[src/rtl/fm_pkg.sv]
// rtl/fm_pkg.sv - shared constants, state encodings and helpers for the FM operator pipeline
package fm_pkg;

    localparam int FM_NUM_OPS     = 36;
    localparam int FM_NUM_CH      = 18;
    localparam int FM_SLOT_CYCLES = 4;

    localparam int FM_OP_W = $clog2(FM_NUM_OPS);
    localparam int FM_CH_W = $clog2(FM_NUM_CH);
    localparam int FM_PH_W = $clog2(FM_SLOT_CYCLES);

    typedef enum logic [1:0] {
        SEQ_INIT = 2'd0,
        SEQ_IDLE = 2'd1,
        SEQ_RUN  = 2'd2
    } seq_state_e;

    // Two operators share a channel; the low op bit selects which one.
    function automatic logic [FM_CH_W-1:0] op_to_ch(input logic [FM_OP_W-1:0] op);
        return op[FM_OP_W-1:1];
    endfunction

endpackage

[src/rtl/fm_kon_track.sv]
// rtl/fm_kon_track.sv - per-channel key-on latch and edge detector for the operator sweep
module fm_kon_track
    import fm_pkg::*;
(
    input  logic               clk,
    input  logic               reset,
    input  logic               capture_i,
    input  logic               commit_i,
    input  logic               active_i,
    input  logic [FM_CH_W-1:0] ch_i,
    input  logic [FM_NUM_CH-1:0] kon_vec_i,
    output logic               kon_o,
    output logic               restart_o
);

    logic [FM_NUM_CH-1:0] kon_lat_q, kon_lat_d;
    logic [FM_NUM_CH-1:0] kon_prev_q, kon_prev_d;

    // Snapshot key-on once per sweep; remember it per channel after the channel's second op.
    always_comb begin
        kon_lat_d  = kon_lat_q;
        kon_prev_d = kon_prev_q;
        if (capture_i) begin
            kon_lat_d = kon_vec_i;
        end
        if (commit_i) begin
            kon_prev_d[ch_i] = kon_lat_q[ch_i];
        end
    end

    // Latch registers.
    always_ff @(posedge clk) begin
        if (reset) begin
            kon_lat_q  <= '0;
            kon_prev_q <= '0;
        end else begin
            kon_lat_q  <= kon_lat_d;
            kon_prev_q <= kon_prev_d;
        end
    end

    // Outputs are only meaningful during a sample sweep; forced low otherwise.
    always_comb begin
        kon_o     = active_i & kon_lat_q[ch_i];
        restart_o = active_i & kon_lat_q[ch_i] & ~kon_prev_q[ch_i];
    end

endmodule

[src/rtl/fm_op_seq.sv]
// rtl/fm_op_seq.sv - operator-slot sequencer with power-up clear sweep and sample sweeps
module fm_op_seq
    import fm_pkg::*;
(
    input  logic                 clk,
    input  logic                 reset,
    input  logic                 sample_tick,
    input  logic [FM_NUM_CH-1:0] kon_vec,
    output logic [FM_OP_W-1:0]   op_sel,
    output logic                 next,
    output logic                 op_reset,
    output logic                 restart,
    output logic                 kon,
    output logic                 busy,
    output logic                 sample_done,
    output logic                 overrun
);

    seq_state_e         state_q, state_d;
    logic [FM_PH_W-1:0] phase_q, phase_d;
    logic [FM_OP_W-1:0] op_sel_q, op_sel_d;
    logic               pending_q, pending_d;
    logic               overrun_q, overrun_d;
    logic               sample_done_q, sample_done_d;

    logic sweeping, last_phase, last_op, slot_end, go;

    assign sweeping   = (state_q != SEQ_IDLE);
    assign last_phase = (phase_q == FM_PH_W'(FM_SLOT_CYCLES - 1));
    assign last_op    = (op_sel_q == FM_OP_W'(FM_NUM_OPS - 1));
    assign slot_end   = sweeping & last_phase;
    assign go         = (state_q == SEQ_IDLE) & (sample_tick | pending_q);

    // State and counter registers.
    always_ff @(posedge clk) begin
        if (reset) begin
            state_q       <= SEQ_INIT;
            phase_q       <= '0;
            op_sel_q      <= '0;
            pending_q     <= 1'b0;
            overrun_q     <= 1'b0;
            sample_done_q <= 1'b0;
        end else begin
            state_q       <= state_d;
            phase_q       <= phase_d;
            op_sel_q      <= op_sel_d;
            pending_q     <= pending_d;
            overrun_q     <= overrun_d;
            sample_done_q <= sample_done_d;
        end
    end

    // Next state: sweeps end after the write strobe of the last operator.
    always_comb begin
        state_d       = state_q;
        phase_d       = '0;
        op_sel_d      = '0;
        pending_d     = pending_q;
        overrun_d     = overrun_q;
        sample_done_d = (state_q == SEQ_RUN) & slot_end & last_op;

        case (state_q)
            SEQ_INIT: if (slot_end && last_op) state_d = SEQ_IDLE;
            SEQ_IDLE: if (go)                  state_d = SEQ_RUN;
            SEQ_RUN:  if (slot_end && last_op) state_d = SEQ_IDLE;
            default:                           state_d = SEQ_INIT;
        endcase

        if (sweeping) begin
            if (last_phase) begin
                op_sel_d = last_op ? '0 : op_sel_q + FM_OP_W'(1);
            end else begin
                phase_d  = phase_q + FM_PH_W'(1);
                op_sel_d = op_sel_q;
            end
        end

        // A tick while busy is parked in pending; a second one is dropped and flagged.
        // In idle, pending is consumed, but a tick in that same cycle re-arms it.
        if (sweeping) begin
            if (sample_tick) begin
                if (pending_q) overrun_d = 1'b1;
                else           pending_d = 1'b1;
            end
        end else begin
            pending_d = pending_q & sample_tick;
        end
    end

    // Slot-level outputs decoded from state and counters.
    always_comb begin
        op_sel      = op_sel_q;
        next        = slot_end;
        op_reset    = (state_q == SEQ_INIT);
        busy        = sweeping;
        sample_done = sample_done_q;
        overrun     = overrun_q;
    end

    fm_kon_track u_kon_track (
        .clk       (clk),
        .reset     (reset),
        .capture_i (go),
        .commit_i  ((state_q == SEQ_RUN) & slot_end & op_sel_q[0]),
        .active_i  (state_q == SEQ_RUN),
        .ch_i      (op_to_ch(op_sel_q)),
        .kon_vec_i (kon_vec),
        .kon_o     (kon),
        .restart_o (restart)
    );

endmodule

[config.mk]
export PLATFORM = ihp-sg13g2
export DESIGN_NAME = fm_op_seq
export DESIGN_NICKNAME = d
export VERILOG_FILES = /design/src/rtl/fm_pkg.sv /design/src/rtl/fm_kon_track.sv /design/src/rtl/fm_op_seq.sv
export SDC_FILE = /design/constraint.sdc
export NUM_CORES = 1
export LEC_CHECK = 0
export BUFFER_PORTS_ARGS = -buffer_cell sg13g2_buf_2
export CAP_MARGIN = 25
export CORE_UTILIZATION = 25
export DETAILED_ROUTE_END_ITERATION = 8
export SKIP_CTS_REPAIR_TIMING = 1
export SYNTH_ARGS = -nofsm -noshare
export SYNTH_HDL_FRONTEND = slang
export SYNTH_SLANG_ARGS = --single-unit
[constraint.sdc]
create_clock -name clk -period 1.5 [get_ports clk]
set_input_delay 0.3 -clock clk [delete_from_list [all_inputs] [get_ports clk]]
set_output_delay 0.3 -clock clk [all_outputs]
set_load 0.05 [all_outputs]
# Word level (Yosys, flattened, before mapping)
# Index checks and enable logic that the tools add are counted.
[op_classes] add_sub_neg=2 n_lt_le_gt_ge=2 n_eq_ne=8 muxes=13 bitwise=11 n_reduce_logical=8
[op_table] cell="bitwise mux 18 bit" n=1
[op_table] cell="binary-select mux 1 bit (select 5 bit)" n=2
[op_table] cell="bitwise AND 1 bit" n=8
[op_table] cell="adder 6 x 1 -> 6 bit (second input constant)" n=1
[op_table] cell="== test 6 bit (second input constant)" n=1
[op_table] cell="< comparator 5 x 6 -> 1 bit (second input constant)" n=1
[op_table] cell="two-way mux 6 bit" n=1
[op_table] cell="demux 1 bit (select 5 bit)" n=1
[op_table] cell="greater-or-equal comparator 5 x 1 -> 1 bit (second input constant)" n=1
[op_table] cell="two-way mux 1 bit" n=5
[op_table] cell="== test 2 bit (second input constant)" n=2
[op_table] cell="two-way mux 2 bit" n=2
[op_table] cell="!= test 2 x 1 -> 1 bit (second input constant)" n=2
[op_table] cell="!= test 2 bit (second input constant)" n=2
[op_table] cell="one-hot mux 2 bit (2 select lines)" n=1
[op_table] cell="OR reduction 2 bit" n=2
[op_table] cell="AND reduction 3 bit" n=1
[op_table] cell="OR reduction 3 bit" n=1
[op_table] cell="adder 2 x 1 -> 2 bit (second input constant)" n=1
[op_table] cell="== test 2 x 1 -> 1 bit (second input constant)" n=1
[op_table] cell="logical AND 1 bit" n=2
[op_table] cell="logical NOT 2 bit" n=1
[op_table] cell="inverter 1 bit" n=2
[op_table] cell="AND reduction 2 bit" n=1
[op_table] cell="OR 1 bit" n=1
[totals] regBits=49 input_bits=21 elab_cells=52

# Logic depth before layout (Yosys ltp)
# Gate-level depths: netlist of the first run.
[logic_depth] depth_word=5 depth_mapped=8 mapped_depth_nobuf=6

# Modules after synthesis
# Synthesis of the first run repeated with hierarchy kept, for this count alone.
[hier_totals] cells_unflattened=299 area_unflattened_um2=4946.0
[modules_own_cells] mod="fm_kon_track" instances=1 cells_each=234 area_each_um2=3826.5 seq_area_each_um2=1763.6
[modules_own_cells] mod="fm_op_seq" instances=1 cells_each=65 area_each_um2=1119.5 seq_area_each_um2=636.9

# Worst setup path after synthesis of the first run
# OpenSTA, ideal clock, no wires.
[synth_path] path_type="register -> output" start="reg op_sel_q[3] (netlist: op_sel[3])" end="out restart" arrival_time_ps=1652 t_required_ps=1200 slack_ps=-452 path_stages_with_launch=8 cell_sequence="dfrbpq_1 > buf_16 > buf_16 > nor2_2 > nand3_1 > o21ai_1 > a221oi_1 > nor4_1"
[synth_between] elab_chain_cells=4 word_cells_on_any_way=7
[synth_lines] element="from (decl)" line_no="fm_op_seq.sv:21" text="logic [FM_OP_W-1:0] op_sel_q, op_sel_d;"
[synth_lines] element="from (signal assigned)" line_no="fm_op_seq.sv:46" text="op_sel_q <= op_sel_d;"
[synth_lines] element="binary-select mux 1 bit (select 5 bit)" line_no="fm_kon_track.sv:45" text="restart_o = active_i & kon_lat_q[ch_i] & ~kon_prev_q[ch_i];"
[synth_lines] element="two-way mux 1 bit (implied by the code)" line_no="fm_kon_track.sv:45"
[synth_lines] element="bitwise AND 1 bit / inverter 1 bit (equally long branches)" line_no="fm_kon_track.sv:45"
[synth_lines] element="bitwise AND 1 bit (*)" line_no="fm_kon_track.sv:45"
[synth_lines] element="to (decl)" line_no="fm_op_seq.sv:12" text="output logic restart,"
# Mark *: on every way between the ends. The rest lies on a longest branch, timed or not. The select of a mux whose other input is x is not followed.

# Worst setup path in the final report of the first run
[layout_path] start="reg op_sel_q[1] (netlist: op_sel[1])" end="out restart"
# Same word-level chain as after synthesis.

==> results of run 1 <==
## metal layers
metal,GRT usage,up-vias,part of all wire
Metal1,-,1174,-
Metal2,0.0982,931,0.51
Metal5,0,-,0
Metal3,0.0729,23,0.47
Metal4,0,0,0.020
## worst min-delay path, cell delays in order (launching register included)
cell	delay [ns]
dfrbpq_1	0.18
inv_1	0.03
a21oi_1	0.05
## final timing paths
check | to | slack, ns | depth (start not counted)
max reg2reg | u_kon_track.kon_prev_q[16] | 0.16 | 6
max | restart | -0.06 | 7
min reg2reg | overrun | 0.29 | 2
min | overrun | 0.29 | 2
## state kept, by name (all words and copies together) (netlist names)
register,count
sample_done,1
u_kon_track.kon_prev_q,18
u_kon_track.kon_lat_q,18
state_q,2
op_sel,6
overrun,1
pending_q,1
phase_q,2
## report_power, final
group / total, uW / switching [uW] / internal [uW]
clock: 800 / 344 / 456
sequential: 1790 / 5.99 / 1780
combinational: 75.3 / 49.4 / 25.8
total: 2660 / 399 / 2260
## layout by cell type, fill, tap and decap left out, types with 4 or more instances in the layout
cell type  count
buf_8         10
mux4_1         7
tiehi         49
buf_1         29
nor2b_1       17
buf_2         37
a21oi_1       32
nor2_1        21
dfrbpq_1      46
nor4_2         5
nand3_1       12
nand4_1        4
inv_1         13
o21ai_1        9
nand2_1       59
mux2_1        13
## layout make-up
cell class,count,share of cell area
Clock buffer,9,0.0364
Timing Repair Buffer,68,0.100
Sequential cell,49,0.413
Clock inverter,7,0.00654
Inverter,7,0.00685
Tie cell,49,0.0610
Multi-Input combinational cell,205,0.376
## cell families (layout without fill, tap and decap cells)
family                 after synthesis  after routing
AO/OA/AOI/OAI                       45             45
XOR/XNOR                             6              6
buffers and inverters               24             91
flip-flops                          49             49
multiplexers                        20             20
other                                1             49
AND/OR/NAND/NOR                    134            134
## stage by stage
step / hold slack (ns) / total power (uW) / util
4_1_cts: 0.283 / 2680 / 0.301
2_1_floorplan: 0.276 / 1850 / -
3_3_place_gp: 0.287 / 1880 / 0.288
6_report: 0.294 / 2660 / 0.307
3_5_place_dp: 0.291 / 1880 / 0.288
5_1_grt: 0.281 / 2740 / 0.307
==> results_dict.tcl, run 1 <==
set metrics [dict create \
    status "finished, violations left" \
    failed_checks "setup timing" \
    synth-seq-cells 49 \
    htreeDepth 3 \
    drv_slew 0 \
    grt_pass1_wl_mm 14.5 \
    setup_viol 2 \
    synth_comb_area_leader "simple AND/OR/NAND/NOR gates" \
    required_ns 1.20 \
    grt-ovfl-total 0 \
    antenna_cells 0 \
    cts_buffers 9 \
    yosysSeqAreaShare 0.490 \
    synth-simple-area-share 0.237 \
    fill_cells 1300 \
    clockBufferDepth 2 \
    netlist.area_leader.share 0.490 \
    synth_area_per_cell_sq_um 17.6 \
    relSlewSlack 0.870 \
    synth_common_cells "59 x nand2_1, 49 x dfrbpq_1, 33 x a21oi_1" \
    groute.usage.overall 0.0422 \
    drc 0 \
    cp.arrival_ns 1.26 \
    die_h_um 175 \
    critPathKind "register to output pin" \
    wl_per_cell_um 23.8 \
    dr_wl_metal4_um 183 \
    antenna_found_initial 0 \
    crit_path_cell_trace "mux4_1 > nand2_1 > o21ai_1 > a221oi_1 > buf_2 > nor4_2 > buf_8" \
    wl_metal3_mm 4.42 \
    setup_ws_ns -0.0601 \
    multi_input_area_sq_mm 0.00219 \
    final-seq-area_sq_mm 0.00241 \
    critPathMaxStageDelay_ns 0.25 \
    min_from "overrun" \
    finalClockSkew_ns 0.00351 \
    hold_class "register to register" \
    period_needed_ns 1.56 \
    tightest_slew_ns 0.326 \
    path_clk_slew_ns 0.03 \
    layout-drive-gt1-share 0.160 \
    detailed_place_hpwl_mm 7.57 \
    worstSetupEndpointType "output pin" \
    fin_nets 410 \
    dp.cells 368 \
    die_x_um 175 \
    wirelength_metal2_mm 4.76 \
    grt_pass1_vias 2276 \
    postSynth.topFlopCell "dfrbpq_1" \
    rsz0062_at_grt "true" \
    drt_iter0_drc 113 \
    area_delta_synth_final_pct 19.0 \
    cap_viol_max_count 0 \
    portBuffers 33 \
    drtAntennaViolNets 0 \
    io_pins 34 \
    crit_fanout 7 \
    drv_fanout 0 \
    yosys_warnings 1 \
    ir_drop_v 0.00561 \
    synth.top_cells.by_area "dfrbpq_1 49%, nand2_1 8.7%, a21oi_1 6.1%" \
    place_congestion 0.506 \
    critPathTopFamily "multiplexers" \
    synthCells 279 \
    synthMuxAreaShare 0.103 \
    cts_sinks 49 \
    synth-xor-area-share 0.0178 \
    firstDrtPassIters 4 \
    power.density_mw_per_mm2 457 \
    start_util 0.258 \
    tns_ns -0.0961 \
    cp-start-kind "register" \
    path_buf_inv 2 \
    finalCritPeriodShare 1.04 \
    reg2reg_from "op_sel[1]" \
    syn_area_sq_mm 0.00490 \
    p_leak_uw 0.836 \
    synth.most_common_cell "nand2_1" \
    yosysTopAreaCell "dfrbpq_1" \
    cts_tree "built" \
    crit_path_start "op_sel[1]" \
    routed_wl_mm 9.36 \
    tap-cell-count 0 \
    design_area_sq_mm 0.00583 \
    synth-compound-area-share 0.0855 \
    grt_max_degree 9 \
    fp.coreArea_sq_mm 0.0190 \
    die_area_sq_mm 0.0306 \
    cpMaxStageDelayCell "mux4_1" \
    core.rowCount 36 \
    hold_viol 0 \
    instances_no_fill 394 \
    post_dp_cell_area_sq_mm 0.00547 \
    routed_via_density 5.40 \
    max_freq_mhz 641 \
    clock_latency_ns 0.18 \
    num_vias 2128 \
    cts_root_buffer "buf_8" \
    pre_cts_ws_ns 0.0517 \
    ys_types 35 \
]
Power figures use the tool's default switching activity.
==> inputs of run 2 (changes only) <==
--- a/config.mk
+++ b/config.mk
@@ -7,8 +7,11 @@
 export LEC_CHECK = 0
 export BUFFER_PORTS_ARGS = -buffer_cell sg13g2_buf_2
 export CAP_MARGIN = 25
+export CELL_PAD_IN_SITES_DETAIL_PLACEMENT = 0
+export CELL_PAD_IN_SITES_GLOBAL_PLACEMENT = 2
 export CORE_UTILIZATION = 25
 export DETAILED_ROUTE_END_ITERATION = 8
+export PLACE_DENSITY_LB_ADDON = 0.1
 export SKIP_CTS_REPAIR_TIMING = 1
 export SYNTH_ARGS = -nofsm -noshare
 export SYNTH_HDL_FRONTEND = slang
==> constraint.sdc (replaced) <==
create_clock -name clk -period 1.7 [get_ports clk]
set_input_delay 0.34 -clock clk [delete_from_list [all_inputs] [get_ports clk]]
set_output_delay 0.34 -clock clk [all_outputs]
set_load 0.05 [all_outputs]
==> run 2 against run 1 <==
  * The run now ends clean
  * Total power shrank 11%
  * Wire length grew 8.6%
  * Critical path depth shrank 2
  * Clock power shrank 9.4%
  * Final cell count shrank 2.0%
  * First-iteration DRC count shrank 37%
  * Flip-flop and latch count is the same
  * Global-route usage grew 0.64 points
  * Largest cell class unchanged
==> results_dict.tcl, run 2 (synthesized netlist as in run 1, its figures left out) <==
set metrics [dict create \
    die_area_sq_mm 0.0306 \
    finalClockSkew_ns 0.00360 \
    holdWs_ns 0.291 \
    instances_no_fill 386 \
    cts_buffers 9 \
    period_needed_ns 1.61 \
    tightest_slew_ns 0.313 \
    required_ns 1.36 \
    rsz0062_at_grt "true" \
    cts_sinks 49 \
    tap-cell-count 0 \
    tns_ns 0 \
    crit_fanout 5 \
    antenna_cells 0 \
    die_h_um 175 \
    setup_viol 0 \
    detailed_place_hpwl_mm 8.06 \
    io_pins 34 \
    hold_viol 0 \
    p_leak_uw 0.837 \
    area_delta_synth_final_pct 18.0 \
    start_util 0.258 \
    drv_fanout 0 \
    routed_via_density 5.37 \
    clock_latency_ns 0.18 \
    ir_drop_v 0.00527 \
    core.rowCount 36 \
    relSlewSlack 0.875 \
    critPathKind "register to output pin" \
    grt_max_degree 9 \
    htreeDepth 3 \
    antenna_found_initial 0 \
    power.density_mw_per_mm2 409 \
    critPathMaxStageDelay_ns 0.23 \
    clockBufferDepth 2 \
    place_congestion 0.473 \
    wl_per_cell_um 26.3 \
    status "finished clean" \
    drv_slew 0 \
    path_clk_slew_ns 0.03 \
    cap_viol_max_count 0 \
    fin_nets 402 \
    groute.usage.overall 0.0485 \
    grt-ovfl-total 0 \
    max_freq_mhz 622 \
    firstDrtPassIters 4 \
    layout_commonest_cell "nand2_1" \
    grt_pass1_vias 2327 \
    finalCritPeriodShare 0.946 \
    cp-start-kind "register" \
    worstSetupEndpointType "output pin" \
    routed_wl_mm 10.2 \
    cts_root_buffer "buf_8" \
    drc 0 \
    most-common-layout-cells "59 x nand2_1, 49 x tiehi, 45 x dfrbpq_1" \
    dp.cells 365 \
    drtAntennaViolNets 0 \
    cpMaxStageDelayCell "dfrbpq_2" \
    postLayoutCoreUtil 0.304 \
    num_vias 2072 \
    drt_iter0_drc 71 \
    die_x_um 175 \
    crit_path_cell_trace "mux2_1 > mux4_1 > a221oi_1 > nor2_1 > buf_4" \
    fp.coreArea_sq_mm 0.0190 \
    cts_tree "built" \
    grt_pass1_wl_mm 16.2 \
    layout-drive-gt1-share 0.158 \
    hold_class "register to register" \
    cp.arrival_ns 1.27 \
    portBuffers 33 \
]
-- run 2: changes by cell type in the layout (fill, tap and decap cells not counted) --
| cell | previous run | this run |
|---|---|---|
| buf_1 | 29 | 22 |
| buf_2 | 37 | 34 |
| a21oi_1 | 32 | 33 |
| a21oi_2 | 1 | 0 |
| buf_4 | 1 | 2 |
| buf_8 | 10 | 11 |
| dfrbpq_1 | 46 | 45 |
| dfrbpq_2 | 3 | 4 |
| nor2b_1 | 17 | 18 |
| nor2b_2 | 1 | 0 |
-- run 2: worst max-delay path, delay by kind of cell, from the launching register on --
kind	cells	cell delay [ns]
AO/OA/AOI/OAI	1	0.23
buffers and inverters	1	0.12
flip-flops	1	0.23
multiplexers	2	0.40
AND/OR/NAND/NOR	1	0.10
-- run 2: per-layer routing --
layer	vias to the layer above	GRT usage	wire length (um)
Metal1	1155	-	-
Metal3	12	0.0822	4760
Metal4	0	0	40
Metal2	905	0.115	5370
Metal5	-	0	0
-- run 2: power breakdown --
part | switching [uW] | internal [uW] | total, uW
Combinational | 44.1 | 22.0 | 66.1
Sequential | 5.60 | 1570 | 1570
Clock | 321 | 403 | 725
-- run 2: worst paths after layout --
kind,start,to,slack (ns),cells after the start
setup / recovery,op_sel[3],kon,0.09,5
hold reg to reg,overrun,overrun,0.29,2
setup reg to reg,op_sel[1],u_kon_track.kon_prev_q[9],0.32,6
hold / removal,overrun,overrun,0.29,2
-- run 2: through the flow --
stage                     setup slack [ns]  instance area [sq um]  total power (uW)
after floorplan                    0.00341                   5260              1630
after global placement               0.215                   5440              1660
after detailed placement             0.152                   5440              1660
after CTS                          -0.0722                   5690              2400
after global routing               -0.0159                   5780              2460
final                               0.0922                   5780              2370
-- run 2: final cells by class --
class                      count  area, sq um
fill                        1310        13200
sequential                    49         2410
multi-input combinational    205         2180
timing repair buffer          60          544
tie                           49          356
clock buffer                   9          212
inverter                       7         39.9
clock inverter                 7         38.1
==> inputs of run 3 (changes only) <==
--- a/config.mk
+++ b/config.mk
@@ -12,6 +12,7 @@
 export CORE_UTILIZATION = 25
 export DETAILED_ROUTE_END_ITERATION = 8
 export PLACE_DENSITY_LB_ADDON = 0.1
+export SETUP_SLACK_MARGIN = 0.1
 export SKIP_CTS_REPAIR_TIMING = 1
 export SYNTH_ARGS = -nofsm -noshare
 export SYNTH_HDL_FRONTEND = slang
==> run 3 against run 2 <==
  * Worst hold slack better by 0.0022 ns
  * Highest routed layer unchanged
  * Critical path depth is 1 higher
  * Critical endpoint is now restart
  * Register-to-register slack gained 0.03 ns
  * Cell area rose by 0.16%
  * First-iteration DRC count grew 13%
  * Sequential power about the same
==> results_dict.tcl, run 3 (synthesized netlist as in run 1, its figures left out) <==
set metrics [dict create \
    hold_viol 0 \
    clockBufferDepth 2 \
    cts_root_buffer "buf_8" \
    firstDrtPassIters 4 \
    die_area_sq_mm 0.0306 \
    p_sw_uw 366 \
    routed_via_density 5.41 \
    dp.cells 370 \
    place_congestion 0.471 \
    grt-ovfl-total 0 \
    antenna_cells 0 \
    path_buf_inv 2 \
    drc 0 \
    cap_viol_max_count 0 \
    finalClockSkew_ns 0.00646 \
    min_to "overrun" \
    area_delta_synth_final_pct 18.2 \
    rsz0062_at_grt "true" \
    cts_sinks 49 \
    drv_fanout 0 \
    relSlewSlack 0.870 \
    min_from "overrun" \
    routed_wl_mm 10.1 \
    tap-cell-count 0 \
    r2r_cells 6 \
    num_vias 2101 \
    instances_no_fill 388 \
    critPathMaxStageDelay_ns 0.25 \
    io_pins 34 \
    die_x_um 175 \
    min_path_cells 2 \
    crit_path_cell_trace "buf_2 > mux4_1 > nand2_1 > o21ai_1 > nor4_2 > buf_8" \
    most-common-layout-cells "59 x nand2_1, 49 x tiehi, 46 x dfrbpq_1" \
    fin_nets 404 \
    tns_ns 0 \
    power.density_mw_per_mm2 408 \
    critPathKind "register to output pin" \
    grt_max_degree 9 \
    max_freq_mhz 632 \
    required_ns 1.36 \
    tightest_slew_ns 0.325 \
    hold_class "register to register" \
    finalCritPeriodShare 0.930 \
    antenna_found_initial 0 \
    drt_iter0_drc 80 \
    start_util 0.258 \
    setup_viol 0 \
    cp-start-kind "register" \
    layout_commonest_cell "nand2_1" \
    fill_cells 1331 \
    ir_drop_v 0.00403 \
    p_seq_frac 0.667 \
    fp.coreArea_sq_mm 0.0190 \
    drv_slew 0 \
    clock_power_share 0.305 \
    ff2ff_setup_slack_ns 0.35 \
    path_clk_slew_ns 0.03 \
    die_h_um 175 \
    sw_frac_of_total 0.155 \
    grt_pass1_vias 2326 \
    cts_buffers 9 \
    worstSetupEndpointType "output pin" \
    cts_tree "built" \
    core.rowCount 36 \
    regToRegEndpoint "u_kon_track.kon_prev_q[12]" \
    cp.arrival_ns 1.24 \
    status "finished clean" \
    wl_per_cell_um 26.0 \
    critPathTopFamily "buffers and inverters" \
    crit_fanout 7 \
    drtAntennaViolNets 0 \
    htreeDepth 3 \
    grt_pass1_wl_mm 15.9 \
    period_needed_ns 1.58 \
    holdWs_ns 0.294 \
    cpMaxStageDelayCell "mux4_1" \
    p_comb_frac 0.028 \
    p_leak_uw 0.834 \
    layout-drive-gt1-share 0.155 \
    internal_power_uw 1990 \
    groute.usage.overall 0.0476 \
    reg2reg_from "op_sel[1]" \
    clock_latency_ns 0.18 \
    detailed_place_hpwl_mm 8.00 \
    portBuffers 33 \
]
==> run 3: cell types whose count changed in the layout (fill, tap and decap cells not counted), sizes merged <==
cell	delta
buf	+2
==> run 3: layout make-up <==
class / instances / area [sq um] / area share
timing repair buffer: 62 / 552 / 0.0953
tie: 49 / 356 / 0.0614
clock buffer: 9 / 212 / 0.0367
inverter: 7 / 39.9 / 0.00689
multi-input combinational: 205 / 2190 / 0.378
clock inverter: 7 / 38.1 / 0.00658
sequential: 49 / 2410 / 0.416
==> run 3: routing by layer <==
| metal | wire length (um) | up-vias | track usage |
|---|---|---|---|
| Metal5 | 0 | - | 0 |
| Metal4 | 88 | 0 | 0 |
| Metal3 | 4960 | 9 | 0.0834 |
| Metal2 | 5030 | 931 | 0.110 |
| Metal1 | - | 1161 | - |
==> run 3: worst register-to-register path: cells and delay by family, from the launching register on <==
kind	cells	stage delay [ns]
buffers and inverters	2	0.28
flip-flops	1	0.21
multiplexers	1	0.16
AND/OR/NAND/NOR	3	0.60
==> run 3: power by group through the flow <==
stage	clock network, uW	registers (uW)	logic, uW
2_1_floorplan	0	1600	35.6
3_3_place_gp	0	1590	66.4
3_5_place_dp	0	1590	65.9
4_1_cts	753	1570	66.1
5_1_grt	788	1570	75.0
6_report	720	1580	65.7
==> run 3: how the worst max path moves through the flow <==
stage                         start      end  slack [ns]  depth (start not counted)
after floorplan           op_sel[3]  restart        0.10                          7
after global placement    op_sel[3]  restart        0.25                          6
after detailed placement  op_sel[3]  restart        0.24                          6
after CTS                 op_sel[3]  restart        0.03                          6
after global routing      op_sel[1]  restart        0.02                          6
final                     op_sel[1]  restart        0.12                          6
==> run 3: per-stage QoR <==
| step | utilization | cell area, sq um | power [uW] | setup slack (ns) |
|---|---|---|---|---|
| detailed placement | 0.289 | 5490 | 1660 | 0.244 |
| finish | 0.305 | 5790 | 2360 | 0.118 |
| CTS | 0.302 | 5740 | 2390 | 0.0271 |
| global route | 0.305 | 5790 | 2440 | 0.0158 |
| global placement | 0.289 | 5490 | 1660 | 0.249 |
| floorplan | - | 5270 | 1630 | 0.105 |
